`config.mk`:
```
export PLATFORM = asap7
export DESIGN_NAME = countdown_timer
export DESIGN_NICKNAME = d
export VERILOG_FILES = /design/src/rtl/countdown_timer_pkg.sv /design/src/rtl/btn_debounce.sv /design/src/rtl/countdown_timer.sv
export SDC_FILE = /design/constraint.sdc
export NUM_CORES = 1
export LEC_CHECK = 0
export ABC_AREA = 0
export BUFFER_PORTS_ARGS = -buffer_cell BUFx2_ASAP7_75t_R
export CORE_MARGIN = 1
export CORE_UTILIZATION = 57
export CORNER = TC
export CTS_CLUSTER_DIAMETER = 50
export CTS_CLUSTER_SIZE = 8
export DETAILED_ROUTE_END_ITERATION = 6
export PLACE_DENSITY = 0.79
export SLEW_MARGIN = 20
export SYNTH_ARGS = -nofsm -noshare
export SYNTH_HDL_FRONTEND = slang
export SYNTH_SLANG_ARGS = --single-unit
```
`constraint.sdc`:
```
# times in ps, capacitances in fF
create_clock -name clk -period 700 [get_ports clk]
set_input_delay 70 -clock clk [delete_from_list [all_inputs] [get_ports clk]]
set_output_delay 70 -clock clk [all_outputs]
set_load 2 [all_outputs]
```
`src/rtl/countdown_timer_pkg.sv`:
```
// Shared types, constants and BCD helpers for the countdown timer.
package countdown_timer_pkg;

  typedef enum logic [1:0] {
    IDLE  = 2'd0,
    RUN   = 2'd1,
    PAUSE = 2'd2,
    DONE  = 2'd3
  } state_e;

  localparam logic [1:0] F_SEC = 2'd0;
  localparam logic [1:0] F_MIN = 2'd1;
  localparam logic [1:0] F_HR  = 2'd2;

  localparam int unsigned MS_TENS_MAX = 5;
  localparam int unsigned UNITS_MAX   = 9;
  localparam logic [6:0]  MS_MAX      = 7'(MS_TENS_MAX * 10 + UNITS_MAX);

  function automatic logic [7:0] bcd2_to_bin(input logic [7:0] v);
    return ({4'b0, v[7:4]} * 8'd10) + {4'b0, v[3:0]};
  endfunction

  function automatic logic [7:0] bin_to_bcd2(input logic [7:0] b);
    logic [7:0] tens;
    logic [7:0] units;
    tens  = b / 8'd10;
    units = b % 8'd10;
    return {tens[3:0], units[3:0]};
  endfunction

  // Two-digit BCD increment/decrement wrapping within 0..max.
  function automatic logic [7:0] bcd2_step(input logic [7:0] v,
                                           input logic [6:0] max,
                                           input logic       dec);
    logic [7:0] b;
    logic [7:0] m;
    b = bcd2_to_bin(v);
    m = {1'b0, max};
    if (dec) b = (b == 8'd0) ? m : b - 8'd1;
    else     b = (b >= m) ? 8'd0 : b + 8'd1;
    return bin_to_bcd2(b);
  endfunction

  // Clamp a preset field to max; the result is always valid BCD.
  function automatic logic [7:0] bcd2_sat(input logic [7:0] v,
                                          input logic [6:0] max);
    logic [7:0] b;
    b = bcd2_to_bin(v);
    if (b > {1'b0, max}) b = {1'b0, max};
    return bin_to_bcd2(b);
  endfunction

endpackage

```
`src/rtl/btn_debounce.sv`:
```
// Raw button synchroniser, stability filter and rising-edge press pulse.
module btn_debounce #(
  parameter int DEB_CYCLES = 1_000_000
) (
  input  logic clk_i,
  input  logic rst_ni,
  input  logic btn_i,
  output logic press_o
);

  localparam int CW = (DEB_CYCLES > 1) ? $clog2(DEB_CYCLES) : 1;

  logic          sync1_q, sync2_q;
  logic          level_q, level_d;
  logic          prev_q;
  logic [CW-1:0] cnt_q, cnt_d;

  // Accept a new level once it has been sampled DEB_CYCLES times in a row.
  always_comb begin
    level_d = level_q;
    cnt_d   = '0;
    if (sync2_q != level_q) begin
      if (cnt_q == CW'(DEB_CYCLES - 1)) level_d = sync2_q;
      else                              cnt_d   = cnt_q + 1'b1;
    end
  end

  // Synchroniser, filter state and edge-detect history.
  always_ff @(posedge clk_i or negedge rst_ni) begin
    if (!rst_ni) begin
      sync1_q <= 1'b0;
      sync2_q <= 1'b0;
      level_q <= 1'b0;
      prev_q  <= 1'b0;
      cnt_q   <= '0;
    end else begin
      sync1_q <= btn_i;
      sync2_q <= sync1_q;
      level_q <= level_d;
      prev_q  <= level_q;
      cnt_q   <= cnt_d;
    end
  end

  assign press_o = level_q & ~prev_q;

endmodule

```
`src/rtl/countdown_timer.sv`:
```
// HH:MM:SS BCD countdown timer with field editing, pause and timed alarm.
module countdown_timer
  import countdown_timer_pkg::*;
#(
  parameter int CLK_HZ     = 50_000_000,
  parameter int DEB_CYCLES = 1_000_000,
  parameter int HR_MAX     = 23,
  parameter int ALARM_SECS = 10
) (
  input  logic       clk,
  input  logic       reset,
  input  logic       up,
  input  logic       down,
  input  logic       left,
  input  logic       right,
  input  logic       start,
  input  logic       load,
  input  logic [3:0] hr_10,
  input  logic [3:0] hr_1,
  input  logic [3:0] min_10,
  input  logic [3:0] min_1,
  input  logic [3:0] sec_10,
  input  logic [3:0] sec_1,
  output logic [3:0] hr_2_10,
  output logic [3:0] hr_2_1,
  output logic [3:0] min_2_10,
  output logic [3:0] min_2_1,
  output logic [3:0] sec_2_10,
  output logic [3:0] sec_2_1,
  output logic [1:0] cursor,
  output logic       running,
  output logic       alarm
);

  localparam int         PW   = (CLK_HZ > 1) ? $clog2(CLK_HZ) : 1;
  localparam int         AW   = (ALARM_SECS > 1) ? $clog2(ALARM_SECS) : 1;
  localparam logic [6:0] HMAX = 7'(HR_MAX);

  // Press pulses: [0]=up [1]=down [2]=left [3]=right [4]=start [5]=load
  logic [5:0] raw, press;
  assign raw = {load, start, right, left, down, up};

  for (genvar g = 0; g < 6; g++) begin : g_deb
    btn_debounce #(.DEB_CYCLES(DEB_CYCLES)) u_deb (
      .clk_i  (clk),
      .rst_ni (reset),
      .btn_i  (raw[g]),
      .press_o(press[g])
    );
  end

  state_e        state_q, state_d;
  logic [7:0]    hr_q, hr_d, min_q, min_d, sec_q, sec_d;
  logic [1:0]    cursor_q, cursor_d;
  logic [PW-1:0] presc_q, presc_d;
  logic [AW-1:0] alm_q, alm_d;
  logic          running_q, alarm_q;
  logic          tick;
  logic [7:0]    hr_ld, min_ld, sec_ld;
  logic [7:0]    hr_dn, min_dn, sec_dn;

  assign hr_ld  = bcd2_sat({hr_10, hr_1}, HMAX);
  assign min_ld = bcd2_sat({min_10, min_1}, MS_MAX);
  assign sec_ld = bcd2_sat({sec_10, sec_1}, MS_MAX);

  // One-second decrement with borrow into minutes and hours.
  always_comb begin
    sec_dn = bcd2_step(sec_q, MS_MAX, 1'b1);
    min_dn = (sec_q == 8'h00) ? bcd2_step(min_q, MS_MAX, 1'b1) : min_q;
    hr_dn  = (sec_q == 8'h00 && min_q == 8'h00) ? bcd2_step(hr_q, HMAX, 1'b1) : hr_q;
  end

  // Next-state, prescaler and digit datapath; pulses are priority-ordered.
  always_comb begin
    state_d  = state_q;
    hr_d     = hr_q;
    min_d    = min_q;
    sec_d    = sec_q;
    cursor_d = cursor_q;
    alm_d    = alm_q;
    presc_d  = presc_q;
    tick     = 1'b0;
    if (state_q == RUN || state_q == DONE) begin
      tick    = (presc_q == PW'(CLK_HZ - 1));
      presc_d = tick ? '0 : presc_q + 1'b1;
    end
    unique case (state_q)
      IDLE: begin
        presc_d = '0;
        if (press[4]) begin
          if ({hr_q, min_q, sec_q} != '0) state_d = RUN;
        end else if (press[5]) begin
          hr_d  = hr_ld;
          min_d = min_ld;
          sec_d = sec_ld;
        end else if (press[0] || press[1]) begin
          unique case (cursor_q)
            F_SEC:   sec_d = bcd2_step(sec_q, MS_MAX, press[1] & ~press[0]);
            F_MIN:   min_d = bcd2_step(min_q, MS_MAX, press[1] & ~press[0]);
            default: hr_d  = bcd2_step(hr_q, HMAX, press[1] & ~press[0]);
          endcase
        end else if (press[2]) begin
          cursor_d = (cursor_q == F_HR) ? F_SEC : cursor_q + 2'd1;
        end else if (press[3]) begin
          cursor_d = (cursor_q == F_SEC) ? F_HR : cursor_q - 2'd1;
        end
      end
      RUN: begin
        if (press[4]) state_d = PAUSE;
        if (tick) begin
          hr_d  = hr_dn;
          min_d = min_dn;
          sec_d = sec_dn;
          if ({hr_dn, min_dn, sec_dn} == '0) begin
            state_d = DONE;
            alm_d   = '0;
          end
        end
      end
      PAUSE: begin
        presc_d = presc_q;
        if (press[4]) begin
          state_d = RUN;
        end else if (press[5]) begin
          state_d = IDLE;
          presc_d = '0;
          hr_d    = hr_ld;
          min_d   = min_ld;
          sec_d   = sec_ld;
        end
      end
      DONE: begin
        if (|press) begin
          state_d = IDLE;
          presc_d = '0;
        end else if (tick) begin
          if (alm_q == AW'(ALARM_SECS - 1)) begin
            state_d = IDLE;
            presc_d = '0;
          end else begin
            alm_d = alm_q + 1'b1;
          end
        end
      end
      default: state_d = IDLE;
    endcase
  end

  // State, digit, prescaler and registered status outputs.
  always_ff @(posedge clk or negedge reset) begin
    if (!reset) begin
      state_q   <= IDLE;
      hr_q      <= '0;
      min_q     <= '0;
      sec_q     <= '0;
      cursor_q  <= F_SEC;
      presc_q   <= '0;
      alm_q     <= '0;
      running_q <= 1'b0;
      alarm_q   <= 1'b0;
    end else begin
      state_q   <= state_d;
      hr_q      <= hr_d;
      min_q     <= min_d;
      sec_q     <= sec_d;
      cursor_q  <= cursor_d;
      presc_q   <= presc_d;
      alm_q     <= alm_d;
      running_q <= (state_d == RUN);
      alarm_q   <= (state_d == DONE);
    end
  end

  assign {hr_2_10, hr_2_1}   = hr_q;
  assign {min_2_10, min_2_1} = min_q;
  assign {sec_2_10, sec_2_1} = sec_q;
  assign cursor  = cursor_q;
  assign running = running_q;
  assign alarm   = alarm_q;

endmodule

```
`asap7_excerpts/config.mk`:
```
# From asap7/config.mk (excerpt)
# A value set with ?= is a default, which the design's own settings replace.
export DONT_USE_CELLS          = *x1p*_ASAP7* *xp*_ASAP7*
export DONT_USE_CELLS          += SDF* ICG*
export IO_PLACER_H             ?= M4
export IO_PLACER_V             ?= M5
export PLACE_DENSITY ?= 0.60
export MIN_ROUTING_LAYER       ?= M2
export MIN_CLK_ROUTING_LAYER   ?= M4
export MAX_ROUTING_LAYER       ?= M7
```
`asap7_excerpts/tech.lef`:
```
# From asap7/lef/asap7_tech_1x_201209.lef (excerpt)
LAYER M2
  TYPE ROUTING ;
  DIRECTION HORIZONTAL ;
  WIDTH 0.018 ;
  PITCH 0.045 0.036 ;
END M2
LAYER M3
  TYPE ROUTING ;
  DIRECTION VERTICAL ;
  PITCH 0.036 ;
  WIDTH 0.018 ;
END M3
LAYER M4
  TYPE ROUTING ;
  DIRECTION HORIZONTAL ;
  PITCH 0.048 ;
  WIDTH 0.024 ;
END M4
LAYER M5
  TYPE ROUTING ;
  DIRECTION VERTICAL ;
  PITCH 0.048 ;
  WIDTH 0.024 ;
END M5
LAYER M6
  TYPE ROUTING ;
  DIRECTION HORIZONTAL ;
  PITCH 0.064 ;
  WIDTH 0.032 ;
END M6
LAYER M7
  TYPE ROUTING ;
  DIRECTION VERTICAL ;
  PITCH 0.064 ;
  WIDTH 0.032 ;
  TYPE ROUTING ;
  DIRECTION VERTICAL ;
END M7
# From asap7/lef/asap7sc7p5t_28_R_1x_220121a.lef (excerpt)
SITE asap7sc7p5t
  CLASS CORE ;
  SIZE 0.054 BY 0.270 ;
END asap7sc7p5t
```
`asap7_excerpts/setRC.tcl`:
```
# From asap7/setRC.tcl (excerpt)
# Resistance in kohm and capacitance in fF, per um of wire. Final timing uses extracted values instead.
set_layer_rc -layer M2 -resistance 4.62311E-02 -capacitance 1.84542E-01
set_layer_rc -layer M3 -resistance 3.63251E-02 -capacitance 1.53955E-01
set_layer_rc -layer M4 -resistance 2.03083E-02 -capacitance 1.89434E-01
set_layer_rc -layer M5 -resistance 1.93005E-02 -capacitance 1.71593E-01
set_layer_rc -layer M6 -resistance 1.18619E-02 -capacitance 1.76146E-01
set_layer_rc -layer M7 -resistance 1.25311E-02 -capacitance 1.47030E-01
set_wire_rc -signal -resistance 3.23151E-02 -capacitance 1.73323E-01
set_wire_rc -clock -resistance 5.13971E-02 -capacitance 1.44549E-01
```
`asap7_excerpts/cells.lib`:
```
/* An excerpt, not the whole library; the values are those that the flow read. It holds, for a
   selection of cell families, the type with the most instances after synthesis of run 1. It also
   covers part of the worst setup path after synthesis of run 1. Some of that path's arcs have their
   delay table, with only the index points near the path's slews and loads. Where several tables fit
   an arc's edges, the slowest sets its delay; tables that set no delay on this path are left out.
   Units and nominal conditions, the same in each file, are given once. Other cells, attributes and
   tables are omitted. */
/* asap7/lib/NLDM/asap7sc7p5t_AO_RVT_TT_nldm_211120.lib.gz */
library (asap7sc7p5t_AO_RVT_TT_nldm_211120) {
  delay_model : table_lookup;
  capacitive_load_unit (1,ff);
  leakage_power_unit : "1pW";
  time_unit : "1ps";
  voltage_unit : "1V";
  nom_temperature : 25;
  nom_voltage : 0.7;
  operating_conditions (PVT_0P7V_25C) {
    process : 1;
    temperature : 25;
    voltage : 0.7;
  }
  lu_table_template (delay_template_7x7_x1) {
    variable_1 : input_net_transition;
    variable_2 : total_output_net_capacitance;
  }
  cell (AO21x2_ASAP7_75t_R) {
    area : 0.10206;
    pin (Y) {
      direction : output;
      function : "(A1 * A2) + (B)";
      max_capacitance : 92.16;
      timing () {
        related_pin : "A1";
        timing_sense : positive_unate;
        timing_type : combinational;
        cell_rise (delay_template_7x7_x1) {
          index_1 ("10, 20, 40");
          index_2 ("2.88, 5.76");
          values ( \
            "25.0835, 31.4383", \
            "27.293, 33.6409", \
            "31.2099, 37.6147" \
          );
        }
      }
    }
    pin (A1) {
      direction : input;
      capacitance : 0.556339;
      rise_capacitance : 0.556339;
      fall_capacitance : 0.548766;
    }
    pin (A2) {
      direction : input;
      capacitance : 0.5718;
      rise_capacitance : 0.5718;
      fall_capacitance : 0.571398;
    }
    pin (B) {
      direction : input;
      capacitance : 0.572446;
      rise_capacitance : 0.565206;
      fall_capacitance : 0.572446;
    }
  }
}
/* asap7/lib/NLDM/asap7sc7p5t_OA_RVT_TT_nldm_211120.lib.gz */
library (asap7sc7p5t_OA_RVT_TT_nldm_211120) {
  lu_table_template (delay_template_7x7_x1) {
    variable_1 : input_net_transition;
    variable_2 : total_output_net_capacitance;
  }
  cell (OA211x2_ASAP7_75t_R) {
    area : 0.11664;
    pin (Y) {
      direction : output;
      function : "(A1 * B * C) + (A2 * B * C)";
      max_capacitance : 92.16;
      timing () {
        related_pin : "C";
        timing_sense : positive_unate;
        timing_type : combinational;
        when : "(A1 * !A2 * B)";
        cell_rise (delay_template_7x7_x1) {
          index_1 ("5, 10, 20, 40");
          index_2 ("1.44, 2.88");
          values ( \
            "27.2437, 31.3882", \
            "28.2983, 32.4518", \
            "30.1584, 34.3029", \
            "33.4002, 37.5604" \
          );
        }
      }
    }
    pin (A1) {
      direction : input;
      capacitance : 0.488092;
      rise_capacitance : 0.483123;
      fall_capacitance : 0.488092;
    }
    pin (A2) {
      direction : input;
      capacitance : 0.516908;
      rise_capacitance : 0.516651;
      fall_capacitance : 0.516908;
    }
    pin (B) {
      direction : input;
      capacitance : 0.393812;
      rise_capacitance : 0.393812;
      fall_capacitance : 0.387549;
    }
    pin (C) {
      direction : input;
      capacitance : 0.404454;
      rise_capacitance : 0.404454;
      fall_capacitance : 0.395856;
    }
  }
}
/* asap7/lib/NLDM/asap7sc7p5t_SEQ_RVT_TT_nldm_220123.lib */
library (asap7sc7p5t_SEQ_RVT_TT_nldm_220123) {
  cell (DFFASRHQNx1_ASAP7_75t_R) {
    area : 0.37908;
    leakage_power () {
      value : 288.555;
    }
    pin (QN) {
      direction : output;
      function : "IQN";
      max_capacitance : 46.08;
    }
    pin (CLK) {
      direction : input;
      capacitance : 0.462899;
      rise_capacitance : 0.462899;
      fall_capacitance : 0.461096;
    }
    pin (D) {
      direction : input;
      capacitance : 0.561679;
      rise_capacitance : 0.561679;
      fall_capacitance : 0.558755;
    }
    pin (RESETN) {
      direction : input;
      capacitance : 0.73979;
      rise_capacitance : 0.73979;
      fall_capacitance : 0.737324;
    }
    pin (SETN) {
      direction : input;
      capacitance : 1.07945;
      rise_capacitance : 1.07724;
      fall_capacitance : 1.07945;
    }
    ff (IQN,IQNN) {
      clear : "!SETN";
      clocked_on : "CLK";
      next_state : "!D";
      preset : "!RESETN";
    }
  }
}
/* asap7/lib/NLDM/asap7sc7p5t_SIMPLE_RVT_TT_nldm_211120.lib.gz */
library (asap7sc7p5t_SIMPLE_RVT_TT_nldm_211120) {
  lu_table_template (delay_template_7x7_x1) {
    variable_1 : input_net_transition;
    variable_2 : total_output_net_capacitance;
  }
  cell (AND3x1_ASAP7_75t_R) {
    area : 0.08748;
    leakage_power () {
      value : 100.76;
    }
    pin (Y) {
      direction : output;
      function : "(A * B * C)";
      max_capacitance : 46.08;
    }
    pin (A) {
      direction : input;
      capacitance : 0.589755;
      rise_capacitance : 0.589102;
      fall_capacitance : 0.589755;
    }
    pin (B) {
      direction : input;
      capacitance : 0.553015;
      rise_capacitance : 0.553015;
      fall_capacitance : 0.541101;
    }
    pin (C) {
      direction : input;
      capacitance : 0.55229;
      rise_capacitance : 0.55229;
      fall_capacitance : 0.539277;
    }
  }
  cell (AND5x1_ASAP7_75t_R) {
    area : 0.11664;
    pin (Y) {
      direction : output;
      function : "(A * B * C * D * E)";
      max_capacitance : 368.64;
      timing () {
        related_pin : "D";
        timing_sense : positive_unate;
        timing_type : combinational;
        cell_rise (delay_template_7x7_x1) {
          index_1 ("10, 20");
          index_2 ("5.76, 11.52, 23.04");
          values ( \
            "61.2407, 84.7712, 130.431", \
            "63.0427, 86.5839, 132.24" \
          );
        }
      }
    }
    pin (A) {
      direction : input;
      capacitance : 0.515454;
      rise_capacitance : 0.513543;
      fall_capacitance : 0.515454;
    }
    pin (B) {
      direction : input;
      capacitance : 0.467662;
      rise_capacitance : 0.467662;
      fall_capacitance : 0.45698;
    }
    pin (C) {
      direction : input;
      capacitance : 0.466734;
      rise_capacitance : 0.466734;
      fall_capacitance : 0.454886;
    }
    pin (D) {
      direction : input;
      capacitance : 0.468173;
      rise_capacitance : 0.468173;
      fall_capacitance : 0.455267;
    }
    pin (E) {
      direction : input;
      capacitance : 0.505024;
      rise_capacitance : 0.505024;
      fall_capacitance : 0.491115;
    }
  }
  cell (FAx1_ASAP7_75t_R) {
    area : 0.20412;
    pin (CON) {
      direction : output;
      function : "(!A * !B) + (!A * !CI) + (!B * !CI)";
      max_capacitance : 46.08;
    }
    pin (SN) {
      direction : output;
      function : "(A * B * !CI) + (A * !B * CI) + (!A * B * CI) + (!A * !B * !CI)";
      max_capacitance : 46.08;
      timing () {
        related_pin : "CI";
        timing_sense : non_unate;
        timing_type : combinational;
        cell_fall (delay_template_7x7_x1) {
          index_1 ("40, 80");
          index_2 ("1.44, 2.88, 5.76, 11.52");
          values ( \
            "60.9557, 88.4718, 142.082, 249.458", \
            "72.532, 101.212, 154.739, 262.214" \
          );
        }
      }
    }
    pin (A) {
      direction : input;
      capacitance : 1.82696;
      rise_capacitance : 1.82329;
      fall_capacitance : 1.82696;
    }
    pin (B) {
      direction : input;
      capacitance : 1.99671;
      rise_capacitance : 1.99586;
      fall_capacitance : 1.99671;
    }
    pin (CI) {
      direction : input;
      capacitance : 1.49446;
      rise_capacitance : 1.4923;
      fall_capacitance : 1.49446;
    }
  }
  cell (NAND2x1_ASAP7_75t_R) {
    area : 0.08748;
    leakage_power () {
      value : 91.2355;
    }
    pin (Y) {
      direction : output;
      function : "(!A) + (!B)";
      max_capacitance : 46.08;
    }
    pin (A) {
      direction : input;
      capacitance : 0.990183;
      rise_capacitance : 0.990183;
      fall_capacitance : 0.953971;
    }
    pin (B) {
      direction : input;
      capacitance : 0.990331;
      rise_capacitance : 0.988843;
      fall_capacitance : 0.990331;
    }
  }
  cell (NOR2x1_ASAP7_75t_R) {
    area : 0.08748;
    pin (Y) {
      direction : output;
      function : "(!A * !B)";
      max_capacitance : 46.08;
      timing () {
        related_pin : "B";
        timing_sense : negative_unate;
        timing_type : combinational;
        cell_fall (delay_template_7x7_x1) {
          index_1 ("5, 10, 20");
          index_2 ("0.72, 1.44, 2.88, 5.76");
          values ( \
            "7.43746, 9.9339, 14.7059, 24.0768", \
            "9.06089, 11.5417, 16.4448, 25.7787", \
            "11.6821, 14.8341, 19.867, 29.299" \
          );
        }
      }
    }
    pin (A) {
      direction : input;
      capacitance : 1.00136;
      rise_capacitance : 0.963743;
      fall_capacitance : 1.00136;
    }
    pin (B) {
      direction : input;
      capacitance : 1.01718;
      rise_capacitance : 1.01718;
      fall_capacitance : 1.01471;
    }
  }
  cell (XNOR2x1_ASAP7_75t_R) {
    area : 0.17496;
    pin (Y) {
      direction : output;
      function : "(A * B) + (!A * !B)";
      max_capacitance : 46.08;
      timing () {
        related_pin : "B";
        timing_sense : positive_unate;
        timing_type : combinational;
        when : "A";
        cell_rise (delay_template_7x7_x1) {
          index_1 ("20, 40, 80");
          index_2 ("0.72, 1.44");
          values ( \
            "22.8288, 24.8575", \
            "26.5616, 28.6793", \
            "32.2689, 34.4642" \
          );
        }
      }
    }
    pin (A) {
      direction : input;
      capacitance : 1.51956;
      rise_capacitance : 1.48636;
      fall_capacitance : 1.51956;
    }
    pin (B) {
      direction : input;
      capacitance : 1.51635;
      rise_capacitance : 1.50544;
      fall_capacitance : 1.51635;
    }
  }
}
```
* After elaboration in Yosys (flattened, before gate mapping)
Cells that the tools add are included.
** Operators by class
- Div/mod/pow operators :: 18
- Order comparisons :: 6
- Bitwise operators :: 17
- Mux-type cells :: 95
- Eq/ne operators :: 33
- Multiply operators :: 6
- $add $sub $neg :: 22
- Reductions and logical operators :: 29
** Operators with widths (count)
- 2-to-1 mux 8 bit :: 50
- 2-to-1 mux 20 bit :: 12
- 2-to-1 mux 26 bit :: 7
- adder 20 x 1 -> 20 bit (second input constant) :: 6
- == test 20 bit (second input constant) :: 6
- one-hot mux 26 bit (3 select lines) :: 1
- divider 8 x 4 -> 8 bit (second input constant) :: 9
- modulo 8 x 4 -> 8 bit (second input constant) :: 9
- one-hot mux 8 bit (3 select lines) :: 3
- adder 8 x 4 -> 8 bit :: 6
- multiplier 4 x 3 -> 7 bit (second input constant) :: 6
- logical NOT 8 bit :: 5
- 2-to-1 mux 2 bit :: 14
- adder 26 x 1 -> 26 bit (second input constant) :: 1
- == test 26 bit (second input constant) :: 1
- adder 8 x 1 -> 8 bit (second input constant) :: 3
- logical NOT 24 bit :: 1
- nonzero test 24 bit :: 1
- subtractor 8 x 1 -> 8 bit (second input constant) :: 3
- AND reduction 7 bit :: 3
- 2-to-1 mux 4 bit :: 5
- >= comparator 8 x 6 -> 1 bit (second input constant) :: 2
- greater-than comparator 8 x 6 -> 1 bit (second input constant) :: 2
- AND reduction 2 bit :: 7
- 27 further kinds :: 63
** Storage, ports and cells
- Bits of input ports :: 32
- Register bits after elaboration :: 204
- Output and inout bits :: 28

* Depth between registers and ports, before layout
Gate-level depths: netlist of run 1.
- Word-level depth :: 16
- Mapped depth :: 22

* Cells and area by module
A second synthesis of run 1 with hierarchy kept.
** Second synthesis, totals
- Cells, all modules :: 2023
- Area total of the unflattened synthesis :: 264.321 um2
** Modules (own cells, without submodules)
- countdown_timer :: cells an instance 1387, area an instance 160.395 um2, sequential area each 22.745 um2, instances 1
- btn_debounce :: cells an instance 106, area an instance 17.321 um2, sequential area each 9.098 um2, instances 6

* Least setup slack after synthesis of run 1
OpenSTA, ideal clock, no wires.
- Kind :: reg2reg
- Start point :: register sec_q[4]
- End point :: register alm_q[3]
- Buffers on the path :: 3
- Stages on the path, launching flop included :: 20
- Setup time :: 18.9 ps
- Data arrival time :: 745.9 ps
- Slack :: -64.8 ps
- Period minus slack after synthesis :: 764.8 ps
- Cells stage by stage :: DFFASRHQNx1 BUFx6f NOR2x1 FAx1 FAx1 INVx1 AND3x2 AND3x1 BUFx6f AND3x1 BUFx6f AND5x2 XNOR2x1 AND4x1 OA211x2 OA211x2 AND5x1 AND5x2 AO21x2 AO211x2
** Between the ends
- Longest elaborated chain between the ends :: 8
** Ends and longest elaborated chain
- start, declared :: line countdown_timer.sv:53 : logic [7:0] hr_q, hr_d, min_q, min_d, sec_q, sec_d;
- start signal, assigned :: line countdown_timer.sv:155 : sec_q <= '0;
- start signal, assigned :: line countdown_timer.sv:165 : sec_q <= sec_d;
- multiplier 4 x 3 -> 7 bit :: line countdown_timer_pkg.sv:20 : return ({4'b0, v[7:4]} * 8'd10) + {4'b0, v[3:0]};
- adder 8 x 4 -> 8 bit :: line countdown_timer_pkg.sv:20
- subtractor 8 x 1 -> 8 bit / logical NOT 8 bit (equally long branches) :: line countdown_timer_pkg.sv:39 : if (dec) b = (b == 8'd0) ? m : b - 8'd1;
- 2-to-1 mux 8 bit :: line countdown_timer_pkg.sv:39
- modulo 8 x 4 -> 8 bit / divider 8 x 4 -> 8 bit (equally long branches) :: line countdown_timer_pkg.sv:27, countdown_timer_pkg.sv:26
- logical NOT 24 bit (*) :: line countdown_timer.sv:114 : if ({hr_dn, min_dn, sec_dn} == '0) begin
- != test 2 x 1 -> 1 bit (no source line) (*)
- AND reduction 6 bit (no source line) (*)
- end signal, assigned :: line countdown_timer.sv:168 : alm_q <= alm_d;
- end, declared :: line countdown_timer.sv:56 : logic [AW-1:0] alm_q, alm_d;
Every way passes the cells marked *; elsewhere a longest branch is shown, timed or not.
A chain may end at the register's enable or synchronous reset.

* Worst setup path in the final report of run 1
- Start point :: register hr_q[4]
- End point :: register alm_q[3]
** Between the ends
- Longest elaborated chain between the ends :: 9
** Ends and longest elaborated chain
- start, declared :: line countdown_timer.sv:53
- start signal, assigned :: line countdown_timer.sv:163 : hr_q <= hr_d;
- multiplier 4 x 3 -> 7 bit :: line countdown_timer_pkg.sv:20
- adder 8 x 4 -> 8 bit :: line countdown_timer_pkg.sv:20
- subtractor 8 x 1 -> 8 bit / logical NOT 8 bit (equally long branches) :: line countdown_timer_pkg.sv:39
- 2-to-1 mux 8 bit :: line countdown_timer_pkg.sv:39
- modulo 8 x 4 -> 8 bit / divider 8 x 4 -> 8 bit (equally long branches) :: line countdown_timer_pkg.sv:27, countdown_timer_pkg.sv:26
- 2-to-1 mux 8 bit (*) :: line countdown_timer.sv:70 : hr_dn = (sec_q == 8'h00 && min_q == 8'h00) ? bcd2_step(hr_q, HMAX, 1'b1) : hr_q;
- logical NOT 24 bit (*) :: line countdown_timer.sv:114
- != test 2 x 1 -> 1 bit (no source line) (*)
- AND reduction 6 bit (no source line) (*)
Marks and branches as above.

* The excerpt's cells in the synthesized netlist of run 1
** Instances and area
- DFFASRHQNx1 :: count 204, area of all instances 77.332 um2
- NAND2x1 :: count 204, area of all instances 17.846 um2
- AND3x1 :: count 184, area of all instances 16.096 um2
- OA211x2 :: count 49, area of all instances 5.715 um2
- NOR2x1 :: count 45, area of all instances 3.937 um2
- FAx1 :: count 12, area of all instances 2.449 um2
- AND5x1 :: count 12, area of all instances 1.400 um2
- AO21x2 :: count 2, area of all instances 0.204 um2
- XNOR2x1 :: count 1, area of all instances 0.175 um2
- types not in the excerpt (46) :: count 1204, area of all instances 124.061 um2
- all cells :: count 1917, area of all instances 249.216 um2

* Cell delays on the worst setup path before layout of run 1
OpenSTA, ideal clock, no wires.
** Start of the path
- Kind :: reg2reg
- Launch clock arrival :: 0.0 ps
** Arc by arc
- DFFASRHQNx1 :: timing arc CLK->QN, edge in and out rise->rise, input slew 0.0 ps, fanout 3, load 2.73 fF, cell delay 62.4 ps
- BUFx6f :: timing arc A->Y, edge in and out rise->rise, input slew 38.0 ps, fanout 10, load 9.13 fF, cell delay 29.2 ps
- NOR2x1 :: timing arc B->Y, edge in and out rise->fall, input slew 18.4 ps, fanout 1, load 1.49 fF, cell delay 14.5 ps
- FAx1 :: timing arc CI->CON, edge in and out fall->rise, input slew 23.4 ps, fanout 1, load 1.49 fF, cell delay 30.5 ps
- FAx1 :: timing arc CI->SN, edge in and out rise->fall, input slew 48.7 ps, fanout 7, load 4.64 fF, cell delay 124.0 ps
- INVx1 :: timing arc A->Y, edge in and out fall->rise, input slew 95.7 ps, fanout 3, load 2.12 fF, cell delay 35.5 ps
- AND3x2 :: timing arc A->Y, edge in and out rise->rise, input slew 41.5 ps, fanout 7, load 4.03 fF, cell delay 44.1 ps
- AND3x1 :: timing arc C->Y, edge in and out rise->rise, input slew 26.2 ps, fanout 1, load 1.20 fF, cell delay 29.4 ps
- BUFx6f :: timing arc A->Y, edge in and out rise->rise, input slew 17.4 ps, fanout 9, load 5.53 fF, cell delay 21.1 ps
- AND3x1 :: timing arc C->Y, edge in and out rise->rise, input slew 12.5 ps, fanout 1, load 1.20 fF, cell delay 27.2 ps
- BUFx6f :: timing arc A->Y, edge in and out rise->rise, input slew 17.9 ps, fanout 9, load 6.08 fF, cell delay 21.7 ps
- AND5x2 :: timing arc B->Y, edge in and out rise->rise, input slew 13.3 ps, fanout 9, load 7.53 fF, cell delay 51.0 ps
- XNOR2x1 :: timing arc B->Y, edge in and out rise->rise, input slew 42.5 ps, fanout 1, load 0.57 fF, cell delay 26.5 ps
- AND4x1 :: timing arc D->Y, edge in and out rise->rise, input slew 18.6 ps, fanout 1, load 0.40 fF, cell delay 30.0 ps
- OA211x2 :: timing arc C->Y, edge in and out rise->rise, input slew 11.9 ps, fanout 1, load 0.40 fF, cell delay 25.7 ps
- OA211x2 :: timing arc C->Y, edge in and out rise->rise, input slew 9.9 ps, fanout 1, load 0.47 fF, cell delay 25.5 ps
- AND5x1 :: timing arc D->Y, edge in and out rise->rise, input slew 10.2 ps, fanout 1, load 0.98 fF, cell delay 41.7 ps
- AND5x2 :: timing arc C->Y, edge in and out rise->rise, input slew 18.9 ps, fanout 5, load 3.51 fF, cell delay 45.8 ps
- AO21x2 :: timing arc A1->Y, edge in and out rise->rise, input slew 25.5 ps, fanout 4, load 3.75 fF, cell delay 30.3 ps
- AO211x2 :: timing arc A1->Y, edge in and out rise->rise, input slew 21.9 ps, fanout 1, load 0.56 fF, cell delay 29.8 ps
** End of the path
- Data arrival time :: 745.9 ps
- Data required time :: 681.1 ps
- Slack :: -64.8 ps

==> out/results.ini, run 1 <==
[clock_network]
htreeDepth=1
clock_latency_ps=105
cts_tree=built
clk_pin_slew_ps=14
clockBufferDepth=3
clock_sinks=204
cts-root-buf=BUFx4
cts_made_buffers=29

[global_routing]
first_global_vias=17343
grt_max_degree=82
track_usage=0.116
overflow=0
grt_pass1_wl_mm=8.34

[floorplan]
die_w_um=22.9
initial_core_util=0.575
fp-row-count=77
io_pins=60
dieArea_um2=525
die_y_um=22.9
coreArea_um2=433

[worst_setup_path]
end_kind=register
cp-start-kind=register
worstPathArrival_ps=769
worstPathRequired_ps=785
crit_type=register to register
critical_path.max_fanout=8

[drt]
drcViolationCount=0
drt_first_pass_iters=4
avgViaCountPerCell=8.21
ant_nets=0
first_iter_violations=675
wire_per_inst_um=2.21
num_vias=19411
wl_mm=5.22

[placed_design]
dpl-instance-area_um2=265
finalWeightedCongestion=0.600
hpwl_mm=3.88
port_buffers=59

[sta]
setup_tns_ps=0
setup_viol=0
fin_skew_ps=9.74
relSlewSlack=0.253
slew_viol_final=0
finalCritPeriodShare=0.977
hold_viol=0
worst_pin_slew_ps=239
rsz0062_at_grt=yes
min_period_ps=684
max_freq_mhz=1460

[layout]
final_area_um2=273
syn_to_final_growth_pct=9.55
fin_util=0.630
layout-drive-gt1-share=0.299
antennaDiodeCount=0
fin_nets=2253

[synthesis]
synthTopCellsByArea=DFFASRHQNx1 (31%), NAND2x1 (7.2%), AND3x1 (6.5%), OR3x1 (5.1%), AND2x2 (3.9%)
ys_seq_area_frac=0.310
yosys.area.top_type=DFFASRHQNx1
yosysUniqueCellTypes=55
ys_warn_count=1
syn_area_um2=249
syn_inst=1917
synth_top_area_frac=0.310
syn-mean-instance-area_um2=0.130
ys_ff_latch=204

[run_status]
status=finished clean

[power_and_ir_drop]
combinationalPowerShare=0.142
power_frac_clock=0.472
p_leak_uw=0.249
p_switching_uw=166
intPower_uw=367
swShare=0.312
peakVddDrop_v=0.00137
pwr-share-seq=0.385
p_per_area_mw_per_mm2=1950

[worst_hold_path]
hp-class=input pin to asynchronous set/reset pin

[run]
cap_violations=0

-- sequential cells by signal, indices dropped and copies added, names as in the netlist --
name / count
min_q: 8
g_deb.u_deb.level_q: 6
sec_q: 8
alarm: 1
g_deb.u_deb.sync2_q: 6
running: 1
g_deb.u_deb.sync1_q: 6
state_q: 2
g_deb.u_deb.prev_q: 6
cursor: 2
hr_q: 8
g_deb.u_deb.cnt_q: 120
presc_q: 26
alm_q: 4
-- cells in the final DEF (no fill, tap or decap), types with 13 or more instances in the layout --
cell type,netlist,layout
AND2x2,112,111
AND3x1,184,182
AND4x1,38,38
AO21x1,95,93
AO221x1,26,26
AO32x1,25,25
AOI211x1,17,17
AOI21x1,32,32
AOI22x1,13,13
BUFx2,69,79
BUFx3,7,58
BUFx8,0,27
DFFASRHQNx1,204,204
INVx1,132,131
MAJx2,19,19
NAND2x1,204,200
NOR2x1,45,44
NOR3x1,20,20
OA211x2,49,49
OA21x2,81,81
OA22x2,13,13
OAI21x1,64,65
OR2x2,76,76
OR3x1,144,143
OR4x1,42,40
OR5x1,18,18
TIEHIx1,1,204
XNOR2x2,42,42
XOR2x2,41,41
-- metal layers --
| layer | routed length, um | vias up | global-route usage |
|---|---|---|---|
| M4 | 584 | 111 | 0.0220 |
| M2 | 1810 | 10683 | 0.273 |
| M7 | 0 | - | 0 |
| M6 | 0 | 0 | 0 |
| M5 | 99 | 0 | 0.0187 |
| M1 | - | 7239 | - |
| M3 | 2720 | 1378 | 0.249 |
-- cell type report --
type                    count  area (um2)
fillers                  2219         160
inverters                 137        6.11
multi-input cells        1490         159
flip-flops and latches    204        77.3
repair buffers            143        11.7
clock buffers              29        4.86
clock inverters             2       0.146
tie cells                 204        8.92
well taps                 154        4.49
-- worst paths after layout --
kind | startpoint | to | slack, ps | cells after the start
hold / removal | reset | g_deb[0].u_deb.cnt_q[5]$_DFF_PN0_ | 8 | 3
max in group asynchronous | reset | g_deb[5].u_deb.cnt_q[6]$_DFF_PN0_ | 507 | 4
hold reg to reg | g_deb[5].u_deb.sync1_q$_DFF_PN0_ | g_deb[5].u_deb.sync2_q$_DFF_PN0_ | 44 | 1
setup / recovery | hr_q[4]$_DFFE_PN0P_ | alm_q[3]$_DFFE_PN0P_ | 16 | 17
setup reg to reg | hr_q[4]$_DFFE_PN0P_ | alm_q[3]$_DFFE_PN0P_ | 16 | 17
min in group clk | load | g_deb[5].u_deb.sync1_q$_DFF_PN0_ | 19 | 4
-- cells in the mapped netlist, drive strengths merged --
library cell and number:
AO32 25, OAI21 64, AOI211 17, OA21 81, AND3 186, AOI221 6
AO21 97, XOR2 41, AO211 6, AO221 26, INV 137, OA222 3
NOR2 45, OAI22 4, AO33 2, AOI22 13, AO222 1, MAJ 19
OA221 1, TIEHI 1, OA31 7, AND5 14, AOI21 32, BUF 86
AO31 4, XNOR2 43, DFFASRHQN 204, OA22 13, OR2 76, NAND3 9
AND2 112, OR5 18, FA 12, NOR3 20, OR4 43, AO22 11
OR3 145, NAND2 205, AND4 39, OA211 49
-- timing repair --
action,in CTS,in global routing
endpoints found under the hold margin,71,8
endpoints found under the setup margin,0,8
gates resized for setup,0,9
hold buffers,20,1
setup buffers,0,10
-- worst max-delay path, stage by stage (launching register included) --
cell         delay (ps)
DFFASRHQNx1          64
OR2x2                32
FAx1                 29
FAx1                 63
BUFx8                35
INVx1                15
OR4x1                54
OR4x1                41
OA31x2               38
OA211x2              46
AND2x2               26
OR3x1                31
AO221x1              33
AOI22x1              16
OA31x2               33
AND5x2               44
AO21x2               32
AO211x2              29
-- kinds of logic (layout without fill, tap and decap cells) --
group                      Yosys count  count (layout)  synth area share
and+or+nand+nor                    912             912             0.340
AOI/OAI and AO/OA                  462             463             0.223
buffers and inverters              223             311            0.0528
DFF                                204             204             0.310
xor gates and xnor gates            84              84            0.0541
adders and majority gates           31              31            0.0198
other                                1             204          0.000176
-- power by group through the flow --
stage          clock [uW]  sequential, uW  combinational [uW]
2_1_floorplan           0             210                58.0
3_3_place_gp            0             210                72.2
3_5_place_dp            0             210                73.5
4_1_cts               254             206                75.4
5_1_grt               268             206                80.7
6_report              252             206                75.9
-- stage by stage --
stage	power, uW	cells	hold slack [ps]	setup WS (ps)
finish	533	2363	8.43	16.1
global route	554	2363	7.78	-2.78
CTS	535	2351	0.137	2.24
detailed placement	284	2300	46.9	6.04
global placement	282	2300	47.2	19.8
floorplan	268	2120	46.6	-50.0
Note: power is estimated with default switching activity, not from simulation.
==> run 2: changes to the inputs <==
==> constraint.sdc (replaced) <==
# times in ps, capacitances in fF
create_clock -name clk -period 700 [get_ports clk]
set_input_delay 35 -clock clk [delete_from_list [all_inputs] [get_ports clk]]
set_output_delay 35 -clock clk [all_outputs]
set_load 2 [all_outputs]
==> out/results.ini, run 2 (synthesis gave the netlist of run 1 again) <==
[drt]
first_iter_violations=608
ant_nets=0
wire_per_inst_um=2.20
drcViolationCount=0
num_vias=19541
drt_first_pass_iters=4
avgViaCountPerCell=8.23
wl_mm=5.23

[sta]
max_freq_mhz=1450
relSlewSlack=0.372
rsz0062_at_grt=yes
min_period_ps=691
finalCritPeriodShare=0.987
setup_tns_ps=0
worst_pin_slew_ps=201
fin_skew_ps=7.64
slew_viol_final=0
holdWs_ps=8.79
hold_viol=0
setup_viol=0

[power_and_ir_drop]
peakVddDrop_v=0.00110
p_per_area_mw_per_mm2=1960
pwr-share-seq=0.384
swShare=0.312
combinationalPowerShare=0.145
p_leak_uw=0.249
power_frac_clock=0.472
p_switching_uw=167
intPower_uw=368

[layout]
largest_reg_flops=120
largest_register=g_deb.u_deb.cnt_q
final_area_um2=274
fin_util=0.632
layout-drive-gt1-share=0.303
syn_to_final_growth_pct=9.92
fin_nets=2265
top_regs=g_deb.u_deb.cnt_q x120, presc_q x26
antennaDiodeCount=0
most-common-layout-cells=DFFASRHQNx1 (204), TIEHIx1 (204), NAND2x1 (200)

[worst_setup_path]
crit_chain=BUFx3, XOR2x2, FAx1, INVx1, OR4x1, AO21x2, OR3x1, AND3x1, AOI21x1, MAJx2, OA211x2, AO21x1, AND5x1, AND5x2, AO21x2, AO211x2
crit_type=register to register
r2r_cells=16
end_kind=register
worstPathArrival_ps=774
cp-endpoint=alm_q[3]$_DFFE_PN0P_
cp_common_cell=AO21x2
rr_startpoint=min_q[4]$_DFFE_PN0P_
slowest_delay_ps=67
critical_path.max_fanout=16
cp-startpoint=min_q[4]$_DFFE_PN0P_
r2r_slack_ps=9
cp_slowest_cell=OR4x1
cp-start-kind=register
worstPathRequired_ps=783
r2r_end=alm_q[3]$_DFFE_PN0P_

[global_routing]
grt_max_degree=124
first_global_vias=17264
overflow=0
grt_pass1_wl_mm=8.33
track_usage=0.116

[run]
cap_violations=0

[clock_network]
clock_sinks=204
cts_made_buffers=29
clock_latency_ps=104
cts_tree=built
clockBufferDepth=3
cts-root-buf=BUFx4
htreeDepth=1
clk_pin_slew_ps=14

[placed_design]
finalWeightedCongestion=0.600
hpwl_mm=3.87
port_buffers=59
dpl-instance-area_um2=265

[floorplan]
fp-row-count=77
die_w_um=22.9
die_y_um=22.9
initial_core_util=0.575
io_pins=60
coreArea_um2=433
dieArea_um2=525

[run_status]
status=finished clean

[worst_hold_path]
hp-class=input pin to asynchronous set/reset pin

run 2: power by group through the flow:
stage | clock, uW | combinational, uW | sequential, uW
after floorplan | 0 | 58.0 | 210
after global placement | 0 | 72.1 | 210
after detailed placement | 0 | 73.1 | 210
after CTS | 256 | 76.9 | 206
after global routing | 269 | 82.0 | 206
final | 253 | 77.6 | 206
run 2: worst min path at each step:
| stage | start | endpoint | slack [ps] | cells after the start |
|---|---|---|---|---|
| floorplan | reset | alarm$_DFF_PN0_ | 14 | 0 |
| global placement | right | g_deb[3].u_deb.sync1_q$_DFF_PN0_ | 40 | 1 |
| detailed placement | up | g_deb[0].u_deb.sync1_q$_DFF_PN0_ | 40 | 1 |
| CTS | sec_1[0] | sec_q[0]$_DFFE_PN0P_ | 6 | 5 |
| global route | sec_1[0] | sec_q[0]$_DFFE_PN0P_ | 4 | 5 |
| finish | reset | g_deb[0].u_deb.cnt_q[8]$_DFF_PN0_ | 9 | 5 |
run 2: final cells by class:
class | count | area (um2)
Inverter | 137 | 6.12
Fill cell | 2242 | 159
Tap cell | 154 | 4.49
Multi-Input combinational cell | 1489 | 159
Tie cell | 204 | 8.92
Sequential cell | 204 | 77.3
Timing Repair Buffer | 156 | 12.7
Clock inverter | 2 | 0.190
Clock buffer | 29 | 4.86
run 2: through the flow:
stage	total power (uW)	setup WS [ps]	instances
2_1_floorplan	268	-50.0	2120
3_3_place_gp	282	17.3	2299
3_5_place_dp	283	6.81	2299
4_1_cts	538	4.05	2367
5_1_grt	557	-8.68	2375
6_report	536	9.33	2375
run 2: critical path, delay by kind of cell (launching register included):
kind,cells,cell delay (ps)
and+or+nand+nor,5,218
xor gates and xnor gates,1,42
buffers and inverters,2,65
DFF,1,64
AOI/OAI and AO/OA,6,193
adders and majority gates,2,81
run 2: repair_timing:
item | CTS | global route
endpoints found under the setup margin | 0 | 5
hold buffers | 37 | 0
endpoints found under the hold margin | 90 | 0
setup buffers | 0 | 8
run 2: layer usage:
| metal | wire length, um | vias to the layer above | share of wire | global-route usage |
|---|---|---|---|---|
| M1 | - | 7263 | - | - |
| M2 | 1800 | 10771 | 0.34 | 0.273 |
| M3 | 2750 | 1391 | 0.53 | 0.251 |
| M4 | 577 | 116 | 0.11 | 0.0182 |
| M5 | 105 | 0 | 0.020 | 0.0180 |
| M6 | 0 | 0 | 0 | 0 |
| M7 | 0 | - | 0 | 0 |
==> run 3: changes to the inputs <==
--- a/config.mk
+++ b/config.mk
@@ -8,12 +8,13 @@
 export ABC_AREA = 0
 export BUFFER_PORTS_ARGS = -buffer_cell BUFx2_ASAP7_75t_R
 export CORE_MARGIN = 1
-export CORE_UTILIZATION = 57
+export CORE_UTILIZATION = 59
 export CORNER = TC
 export CTS_CLUSTER_DIAMETER = 50
 export CTS_CLUSTER_SIZE = 8
 export DETAILED_ROUTE_END_ITERATION = 6
-export PLACE_DENSITY = 0.79
+export PLACE_DENSITY = 0.77
+export SETUP_SLACK_MARGIN = 15.0
 export SLEW_MARGIN = 20
 export SYNTH_ARGS = -nofsm -noshare
 export SYNTH_HDL_FRONTEND = slang
==> constraint.sdc (replaced) <==
# times in ps, capacitances in fF
create_clock -name clk -period 680 [get_ports clk]
set_input_delay 34 -clock clk [delete_from_list [all_inputs] [get_ports clk]]
set_output_delay 34 -clock clk [all_outputs]
set_load 2 [all_outputs]
==> out/results.ini, run 3 (synthesis gave the netlist of run 1 again) <==
[drt]
num_vias=19801
wl_m4_um=520
drcViolationCount=0
wl_mm=5.30
ant_nets=0
avgViaCountPerCell=8.14
wl_m3_mm=2.81
drt_first_pass_iters=4
wl_m2_mm=1.83
wire_per_inst_um=2.18
first_iter_violations=579

[global_routing]
overflow=0
grt_use_m4=0.0128
track_usage=0.121
grt_pass1_wl_mm=8.40
top_usage_layer=M2
first_global_vias=17651
grtUsagem2=0.286
m3_usage=0.265
grt_max_degree=143

[worst_setup_path]
crit_type=register to register
cp-start-kind=register
slowest_delay_ps=77
cp_slowest_cell=FAx1
end_kind=register
worstPathRequired_ps=762
crit_chain=OR2x2, FAx1, FAx1, BUFx3, INVx3, OR4x1, OR4x1, OA31x2, OA211x2, AND2x2, OR3x1, AO221x1, AOI22x1, OA31x2, AND5x2, AO21x2, AO211x2
critical_path.max_fanout=5
worstPathArrival_ps=757

[floorplan]
die_w_um=22.6
coreArea_um2=416
die_y_um=22.6
fp-row-count=75
io_pins=60
initial_core_util=0.600
dieArea_um2=509

[placed_design]
placedCellCount=2312
finalWeightedCongestion=0.587
port_buffers=59
hpwl_mm=3.87

[power_and_ir_drop]
p_leak_uw=0.266
p_per_area_mw_per_mm2=1950
power_uw=549
peakVddDrop_v=0.000995

[clock_network]
cts_made_buffers=29
clockBufferDepth=3
cts-root-buf=BUFx4
cts_tree=built
clk_pin_slew_ps=14
clock_sinks=204
clock_latency_ps=101
htreeDepth=1

[sta]
finalCritPeriodShare=0.993
fin_skew_ps=8.46
setup_tns_ps=0
setup_viol=0
slew_viol_final=0
worst_pin_slew_ps=197
relSlewSlack=0.384
min_period_ps=675
max_freq_mhz=1480
holdWs_ps=13.0
rsz0062_at_grt=yes
hold_viol=0

[layout]
top_regs=g_deb.u_deb.cnt_q x120, presc_q x26
largest_reg_flops=120
syn_to_final_growth_pct=12.9
largest_register=g_deb.u_deb.cnt_q
most-common-layout-cells=DFFASRHQNx1 (204), TIEHIx1 (204), NAND2x1 (200)
fin_util=0.677
antennaDiodeCount=0
finalNonFillerCells=2434
layout-drive-gt1-share=0.330
fin_nets=2329

[run]
cap_violations=0

[run_status]
status=finished clean

[worst_hold_path]
hp-class=input pin to register

[run 3: cell types whose count changed in the layout (fill, tap and decap cells not counted), moves of 3 or more]
cell    delta
AND2x4     +5
AO32x1     -5
BUFx3     +51
AO32x2     +5
INVx1      -3
AND2x2     -5
BUFx6f     +9
[run 3: final cells by class]
cell class	count	area, um2
tap	150	4.37
sequential	204	77.3
inverter	137	6.18
tie	204	8.92
clock inverter	1	0.0729
multi-input combinational	1489	160
timing repair buffer	220	19.1
clock buffer	29	4.86
fill	2254	134
[run 3: worst paths after layout]
check                                            startpoint                                  to  slack (ps)  depth (start not counted)
setup reg to reg                        hr_q[4]$_DFFE_PN0P_                alm_q[3]$_DFFE_PN0P_           5                         17
min in group asynchronous                             reset  g_deb[2].u_deb.cnt_q[16]$_DFF_PN0_          19                          6
max in group asynchronous                             reset                alm_q[0]$_DFFE_PN0P_         553                          7
hold reg to reg            g_deb[5].u_deb.sync1_q$_DFF_PN0_    g_deb[5].u_deb.sync2_q$_DFF_PN0_          44                          1
setup / recovery                        hr_q[4]$_DFFE_PN0P_                alm_q[3]$_DFFE_PN0P_           5                         17
hold / removal                                     sec_1[0]                sec_q[0]$_DFFE_PN0P_          13                          5
[run 3: per-layer routing]
metal	part of all wire	up-vias
M1	-	7386
M2	0.34	10980
M3	0.53	1317
M4	0.098	118
M5	0.026	0
M6	0	0
M7	0	-
[run 3: through the flow]
step	worst slack (ps)	area [um2]
final	4.76	281
after global routing	-11.3	281
after CTS	1.79	278
after detailed placement	-22.5	267
after global placement	-13.4	267
after floorplan	-70.0	259
[run 3: repair_timing]
action                                  CTS  global route
hold buffers                             36             2
cloned                                    1             0
pin swaps                                38            30
endpoints found under the setup margin   14            21
setup buffers                            31            21
endpoints found under the hold margin    71            14
[run 3: power by group]
part | internal [uW] | switching, uW | leakage, uW | total, uW
clock | 137 | 120 | 0.00664 | 257
combinational | 33.9 | 46.1 | 0.230 | 80.2
sequential | 208 | 3.50 | 0.0297 | 212
total | 379 | 170 | 0.266 | 549
[run 3: worst max-delay path: cells and delay by family, from the launching register on]
kind | cells | cell delay (ps)
AO/OA/AOI/OAI | 7 | 228
flip-flops | 1 | 61
adder cells (fa/ha/maj) | 2 | 105
buffers and inverters | 2 | 43
AND/OR/NAND/NOR | 6 | 216
